$ cat src/rtl/pe_thread_sequencer.sv
// Round-robin issue sequencer for a CGRA PE. Each hardware thread owns a PC with max/loop
// wrap plus ignore/qtd slot accounting; the top interleaves threads one slot per cycle.

module pe_thread_ctx #(
  parameter int PC_WIDTH  = 1,
  parameter int IGN_WIDTH = 16,
  parameter int QTD_WIDTH = 32
) (
  input  logic                 clk,
  input  logic                 rst,
  input  logic                 start_i,
  input  logic                 slot_i,
  input  logic                 cfg_sel_i,
  input  logic                 cfg_pc_max_we_i,
  input  logic                 cfg_pc_loop_we_i,
  input  logic [PC_WIDTH-1:0]  cfg_pc_i,
  input  logic                 cfg_ignore_we_i,
  input  logic [IGN_WIDTH-1:0] cfg_ignore_i,
  input  logic                 cfg_qtd_we_i,
  input  logic [QTD_WIDTH-1:0] cfg_qtd_i,
  output logic [PC_WIDTH-1:0]  pc_o,
  output logic                 ignoring_o,
  output logic                 done_o
);
  logic [PC_WIDTH-1:0]  pc_q, pc_d, pc_max_q, pc_max_d, pc_loop_q, pc_loop_d;
  logic [IGN_WIDTH-1:0] ignore_q, ignore_d, ign_cnt_q, ign_cnt_d;
  logic [QTD_WIDTH-1:0] qtd_q, qtd_d, qtd_cnt_q, qtd_cnt_d;
  logic                 done_q, done_d;
  logic                 issue;

  assign issue      = slot_i & ~done_q;
  assign ignoring_o = ign_cnt_q < ignore_q;
  assign pc_o       = pc_q;
  assign done_o     = done_q;

  always_comb begin
    pc_max_d  = pc_max_q;
    pc_loop_d = pc_loop_q;
    ignore_d  = ignore_q;
    qtd_d     = qtd_q;
    pc_d      = pc_q;
    ign_cnt_d = ign_cnt_q;
    qtd_cnt_d = qtd_cnt_q;
    done_d    = done_q;
    if (cfg_sel_i) begin
      if (cfg_pc_max_we_i)  pc_max_d  = cfg_pc_i;
      if (cfg_pc_loop_we_i) pc_loop_d = cfg_pc_i;
      if (cfg_ignore_we_i)  ignore_d  = cfg_ignore_i;
      if (cfg_qtd_we_i)     qtd_d     = cfg_qtd_i;
    end
    if (start_i) begin
      pc_d      = '0;
      ign_cnt_d = '0;
      qtd_cnt_d = '0;
      done_d    = 1'b0;
    end else if (issue) begin
      pc_d = (pc_q == pc_max_q) ? pc_loop_q : pc_q + 1'b1;
      if (ignoring_o)
        ign_cnt_d = ign_cnt_q + 1'b1;
      else if (qtd_q != '0 && qtd_cnt_q < qtd_q)
        qtd_cnt_d = qtd_cnt_q + 1'b1;
      // >= also catches a qtd rewritten below an already-advanced count
      done_d = (qtd_q != '0) && (qtd_cnt_d >= qtd_q);
    end
  end

  always_ff @(posedge clk or posedge rst) begin
    if (rst) begin
      pc_max_q  <= '0;
      pc_loop_q <= '0;
      ignore_q  <= '0;
      qtd_q     <= '0;
      pc_q      <= '0;
      ign_cnt_q <= '0;
      qtd_cnt_q <= '0;
      done_q    <= 1'b0;
    end else begin
      pc_max_q  <= pc_max_d;
      pc_loop_q <= pc_loop_d;
      ignore_q  <= ignore_d;
      qtd_q     <= qtd_d;
      pc_q      <= pc_d;
      ign_cnt_q <= ign_cnt_d;
      qtd_cnt_q <= qtd_cnt_d;
      done_q    <= done_d;
    end
  end
endmodule

module pe_thread_sequencer #(
  parameter int NUM_THREADS = 7,
  parameter int TID_WIDTH   = 3,
  parameter int PC_WIDTH    = 1,
  parameter int IGN_WIDTH   = 16,
  parameter int QTD_WIDTH   = 32
) (
  input  logic                          clk,
  input  logic                          rst,
  input  logic                          en,
  input  logic                          start,
  input  logic [TID_WIDTH-1:0]          cfg_tid,
  input  logic                          cfg_pc_max_we,
  input  logic                          cfg_pc_loop_we,
  input  logic [PC_WIDTH-1:0]           cfg_pc,
  input  logic                          cfg_ignore_we,
  input  logic [IGN_WIDTH-1:0]          cfg_ignore,
  input  logic                          cfg_qtd_we,
  input  logic [QTD_WIDTH-1:0]          cfg_qtd,
  output logic [TID_WIDTH+PC_WIDTH-1:0] inst_raddr,
  output logic                          issue_valid,
  output logic [TID_WIDTH-1:0]          out_tid,
  output logic                          out_valid,
  output logic [NUM_THREADS-1:0]        thread_done,
  output logic                          done
);
  logic [TID_WIDTH-1:0]                   thread_idx_q, thread_idx_d, out_tid_q, out_tid_d;
  logic                                   out_valid_q, out_valid_d, done_q, done_d;
  logic [NUM_THREADS-1:0][PC_WIDTH-1:0]   pc;
  logic [NUM_THREADS-1:0]                 ignoring;

  for (genvar t = 0; t < NUM_THREADS; t++) begin : g_thr
    pe_thread_ctx #(
      .PC_WIDTH (PC_WIDTH),
      .IGN_WIDTH(IGN_WIDTH),
      .QTD_WIDTH(QTD_WIDTH)
    ) u_ctx (
      .clk             (clk),
      .rst             (rst),
      .start_i         (start),
      .slot_i          (en && thread_idx_q == TID_WIDTH'(t)),
      .cfg_sel_i       (cfg_tid == TID_WIDTH'(t)),
      .cfg_pc_max_we_i (cfg_pc_max_we),
      .cfg_pc_loop_we_i(cfg_pc_loop_we),
      .cfg_pc_i        (cfg_pc),
      .cfg_ignore_we_i (cfg_ignore_we),
      .cfg_ignore_i    (cfg_ignore),
      .cfg_qtd_we_i    (cfg_qtd_we),
      .cfg_qtd_i       (cfg_qtd),
      .pc_o            (pc[t]),
      .ignoring_o      (ignoring[t]),
      .done_o          (thread_done[t])
    );
  end

  assign inst_raddr  = {thread_idx_q, pc[thread_idx_q]};
  assign issue_valid = en & ~thread_done[thread_idx_q];
  assign out_tid     = out_tid_q;
  assign out_valid   = out_valid_q;
  assign done        = done_q;

  always_comb begin
    thread_idx_d = thread_idx_q;
    out_tid_d    = out_tid_q;
    out_valid_d  = out_valid_q;
    done_d       = &thread_done;
    if (start) begin
      thread_idx_d = '0;
      out_tid_d    = '0;
      out_valid_d  = 1'b0;
      done_d       = 1'b0;
    end else if (en) begin
      // done threads keep their slot so the interleave stays fixed
      thread_idx_d = (thread_idx_q == TID_WIDTH'(NUM_THREADS-1)) ? '0 : thread_idx_q + 1'b1;
      out_tid_d    = thread_idx_q;
      out_valid_d  = issue_valid & ~ignoring[thread_idx_q];
    end
  end

  always_ff @(posedge clk or posedge rst) begin
    if (rst) begin
      thread_idx_q <= '0;
      out_tid_q    <= '0;
      out_valid_q  <= 1'b0;
      done_q       <= 1'b0;
    end else begin
      thread_idx_q <= thread_idx_d;
      out_tid_q    <= out_tid_d;
      out_valid_q  <= out_valid_d;
      done_q       <= done_d;
    end
  end
endmodule

$ cat config.mk
export PLATFORM = asap7
export DESIGN_NAME = pe_thread_sequencer
export DESIGN_NICKNAME = d
export VERILOG_FILES = /design/src/rtl/pe_thread_sequencer.sv
export SDC_FILE = /design/constraint.sdc
export NUM_CORES = 2
export LEC_CHECK = 0
export BUFFER_PORTS_ARGS = -buffer_cell BUFx4_ASAP7_75t_R
export CAP_MARGIN = 20
export CORE_MARGIN = 1.2
export CORE_UTILIZATION = 40
export CORNER = BC
export DETAILED_ROUTE_END_ITERATION = 7
export PLACE_DENSITY = 0.54
export SKIP_CTS_REPAIR_TIMING = 1
export SLEW_MARGIN = 40
export SYNTH_ARGS = -nofsm -noshare
export SYNTH_HDL_FRONTEND = slang
export SYNTH_HIERARCHICAL = 1
export SYNTH_MINIMUM_KEEP_SIZE = 0
export SYNTH_SLANG_ARGS = --single-unit
$ cat constraint.sdc
# times in ps, capacitances in fF
create_clock -name clk -period 550 [get_ports clk]
set_clock_uncertainty 10 [all_clocks]
set_input_delay 110 -clock clk [delete_from_list [all_inputs] [get_ports clk]]
set_output_delay 110 -clock clk [all_outputs]
set_load 2 [all_outputs]
==> metrics <==
drt first pass iters 4; antenna-violating nets left 0; Netlist cell types 43; synth warn 39; Vias/cell 8.38; wire per inst about 3.0 µm; Final nets 5,888; DR WL M4 between 1500 and 2000 µm; Async S/R FF share, synth 100%; status completed; GRT Total Usage a little over a tenth; Ports 77; Placeable Area between 1500 and 2000 µm²; register area share after synthesis between 30% and 40%; Die W between 40 and 50 µm; critical path class reg -> reg; vias in the first global route 43.8k; worst min path class reg -> reg; Sum Neg Setup Slack 0 ps; Relative slew margins between 40% and 50%; CTS root buffer BUFx8; Clock transition at path regs about 21 ps; TritonCTS clock tree built; fmax 2110 MHz; syn avg cell area roughly 0.14 µm²; H-tree Lvls 2; worst path cell trace OR3x1, OR3x1, OR4x1, OR3x2, OR2x2, OR5x1, OR4x1, XNOR2x2, OA21x2, AND5x1, AND4x1, AO21x1; Post-Syn Area 722 µm²; Syn Inst Count between 5k and 6k; Die H 44.9 µm; M3 Use GR roughly a fifth; M4 Track Usage GR under 10%; row cnt approximately 160; DRC 0; Routed WL 18,500 µm; area delta synth->final 7.52%; max incr delay on CP roughly 64 ps; fin crit share between 80% and 90%; CP Max Fanout 10; Via Count roughly 52k; CTS Buf Count between 40 and 50; grt total ovfl 0; Final Setup Violations 0; CP Data Required Time 608 ps; LEAKAGE ~0.43 µW; worst path arrival time ~530 ps; Least-Margin Pin Slew between 150 and 200 ps; crit path capture type flip-flop; clk sink count a little over 700; final hold vios 0; largest net degree at the start of global routing 82; Final Wtd Congestion between 0.5 and 0.6; clock buffer depth 3; CP max-delay cell DFFASRHQNx1; global route hottest layer M2; Synth area leader DFFASRHQNx1; M2 usage 27.4%; layout cell share with drive strength beyond 1 about a third; first-pass GRT wire length 26,900 µm; Initial DRC Count 1,336; ant diodes 0; VDD IR max between 3000 and 4000 µV; number of port buffers between 70 and 80; worst-skew pair later-pin latency roughly 87 ps; pre-CTS WS 91.1 ps; number of synthesized register bits between 700 and 800; unrepaired setup endpoints after global routing no; HPWL after detailed placement between 10,000 and 15,000 µm; top-area cell type share of the netlist area 37.2%; R2R Setup Slk 76 ps; Initial Util between 40% and 50%; Main synth FF type DFFASRHQNx1; Final WS setup 75.9 ps; die footprint just over 2000 µm²; wire length on M2 approximately 7600 µm; CP Launch Type flip-flop; M3 routed WL around 9000 µm; synth top area cells DFFASRHQNx1 37%, XNOR2x2 9.5%, OA21x2 7.2%; maxcap violations 0; Power per Cell Area 6200 nW/µm²; min Tclk post-route 474 ps; max-slew violations 0
## synth_stat cells (57+ instances only)
cell type,number
AND2x2,229
AND3x1,194
AOI21x1,65
DFFASRHQNx1,708
BUFx2,318
NOR2x1,92
AO22x1,114
OR2x2,156
XNOR2x2,427
AND5x1,57
OR3x1,254
AO21x1,136
OAI21x1,183
AO221x1,65
OR4x1,84
OA21x2,508
NAND2x1,493
INVx1,510
OA211x2,221
AND4x1,129
## report_power, final
group / switching, µW / internal (µW)
logic: 529 / 681
registers: 338 / 1670
clock network: 788 / 804
## area by class of cell
type	count	area, µm²
Fill cell	9094	1010
Timing Repair Buffer	141	17.5
Tap cell	391	11.4
Multi-Input combinational cell	3714	408
Sequential cell	708	268
Clock inverter	23	3.02
Clock buffer	54	14.9
Tie cell	708	31.0
Inverter	513	22.6
## logic make-up after synthesis
kind of cell	Yosys count	synth area share (%)
AND/OR/NAND/NOR	1809	23.3
AO/OA/AOI/OAI	1401	22.0
buffers and inverters	839	6.44
flip-flops	708	37.2
XOR/XNOR	455	10.1
adder cells (fa/ha/maj)	49	0.890
other	8	0.0485
## state kept, by name, summed over array words and instances, names as in the netlist
name,cells
out_tid,3
g_thr.u_ctx/pc_max_q,7
g_thr.u_ctx/pc_loop_q,7
g_thr.u_ctx/pc_o,7
g_thr.u_ctx/ign_cnt_q,112
g_thr.u_ctx/qtd_q,224
g_thr.u_ctx/qtd_cnt_q,224
done,1
g_thr.u_ctx/done_o,7
out_valid,1
thread_idx_q,3
g_thr.u_ctx/ignore_q,112
## worst max-delay path: cells and delay by family (launching register included)
kind	cells	cell delay, ps
xor gates and xnor gates	1	21
and+or+nand+nor	9	324
AOI/OAI and AO/OA	2	29
DFF	1	64
## layer usage
layer  vias up  part of all wire, %
M6           0                    0
M4         187                  9.1
M2       30800                   41
M3        2658                   48
M1       18700                    -
M5           0                  2.3
M7           -                    0
## layout by cell type, fill, tap and decap left out, types with 9 or more instances in the layout
cell,synthesis,layout
BUFx6f,1,14
OAI22x1,14,14
AND3x1,194,194
OAI21x1,183,183
AND5x1,57,57
BUFx3,7,35
OR5x1,49,49
BUFx16f,0,46
DFFASRHQNx1,708,708
OA211x2,221,221
INVx1,510,503
NAND2x2,0,13
AND2x4,9,9
XOR2x2,28,28
AND2x2,229,229
NAND3x1,14,14
NOR3x1,28,28
NAND2x1,493,480
AO221x1,65,65
AO22x1,114,114
OR2x2,156,156
AND4x1,129,129
OR3x2,14,14
AOI21x1,65,65
TIEHIx1,8,708
NOR2x1,92,92
AOI22x1,28,28
MAJx2,49,49
OA21x2,508,508
INVx5,1,9
AO21x1,136,136
BUFx4,0,76
XNOR2x2,427,427
OR4x1,84,84
AOI211x1,16,16
OR3x1,254,254
AO32x1,21,21
## path summary, 6_finish.rpt
path	from	end	depth (start not counted)
hold reg to reg	g_thr[0].u_ctx/ign_cnt_q[15]	g_thr[0].u_ctx/ign_cnt_q[15]	1
setup reg to reg	g_thr[4].u_ctx/qtd_cnt_q[1]	g_thr[4].u_ctx/done_o	12
hold / removal	g_thr[0].u_ctx/ign_cnt_q[15]	g_thr[0].u_ctx/ign_cnt_q[15]	1
setup / recovery	g_thr[4].u_ctx/qtd_cnt_q[1]	g_thr[4].u_ctx/done_o	12
max in group asynchronous	rst	g_thr[3].u_ctx/qtd_q[14]	3
min in group asynchronous	rst	g_thr[0].u_ctx/qtd_cnt_q[4]	2
## per-stage QoR
step                      power [µW]  utilization, %  instances  hold WS [ps]  cell area [µm²]
after global placement          3230            42.1       6155          34.4              753
after global routing            4960            43.4       6252          32.4              776
after CTS                       4820            43.3       6244          29.4              775
after detailed placement        3240            42.3       6167          34.7              757
after floorplan                 3070               -       5969          28.0              753
final                           4810            43.4       6252          34.4              776
(Power assumes the default switching activity.)
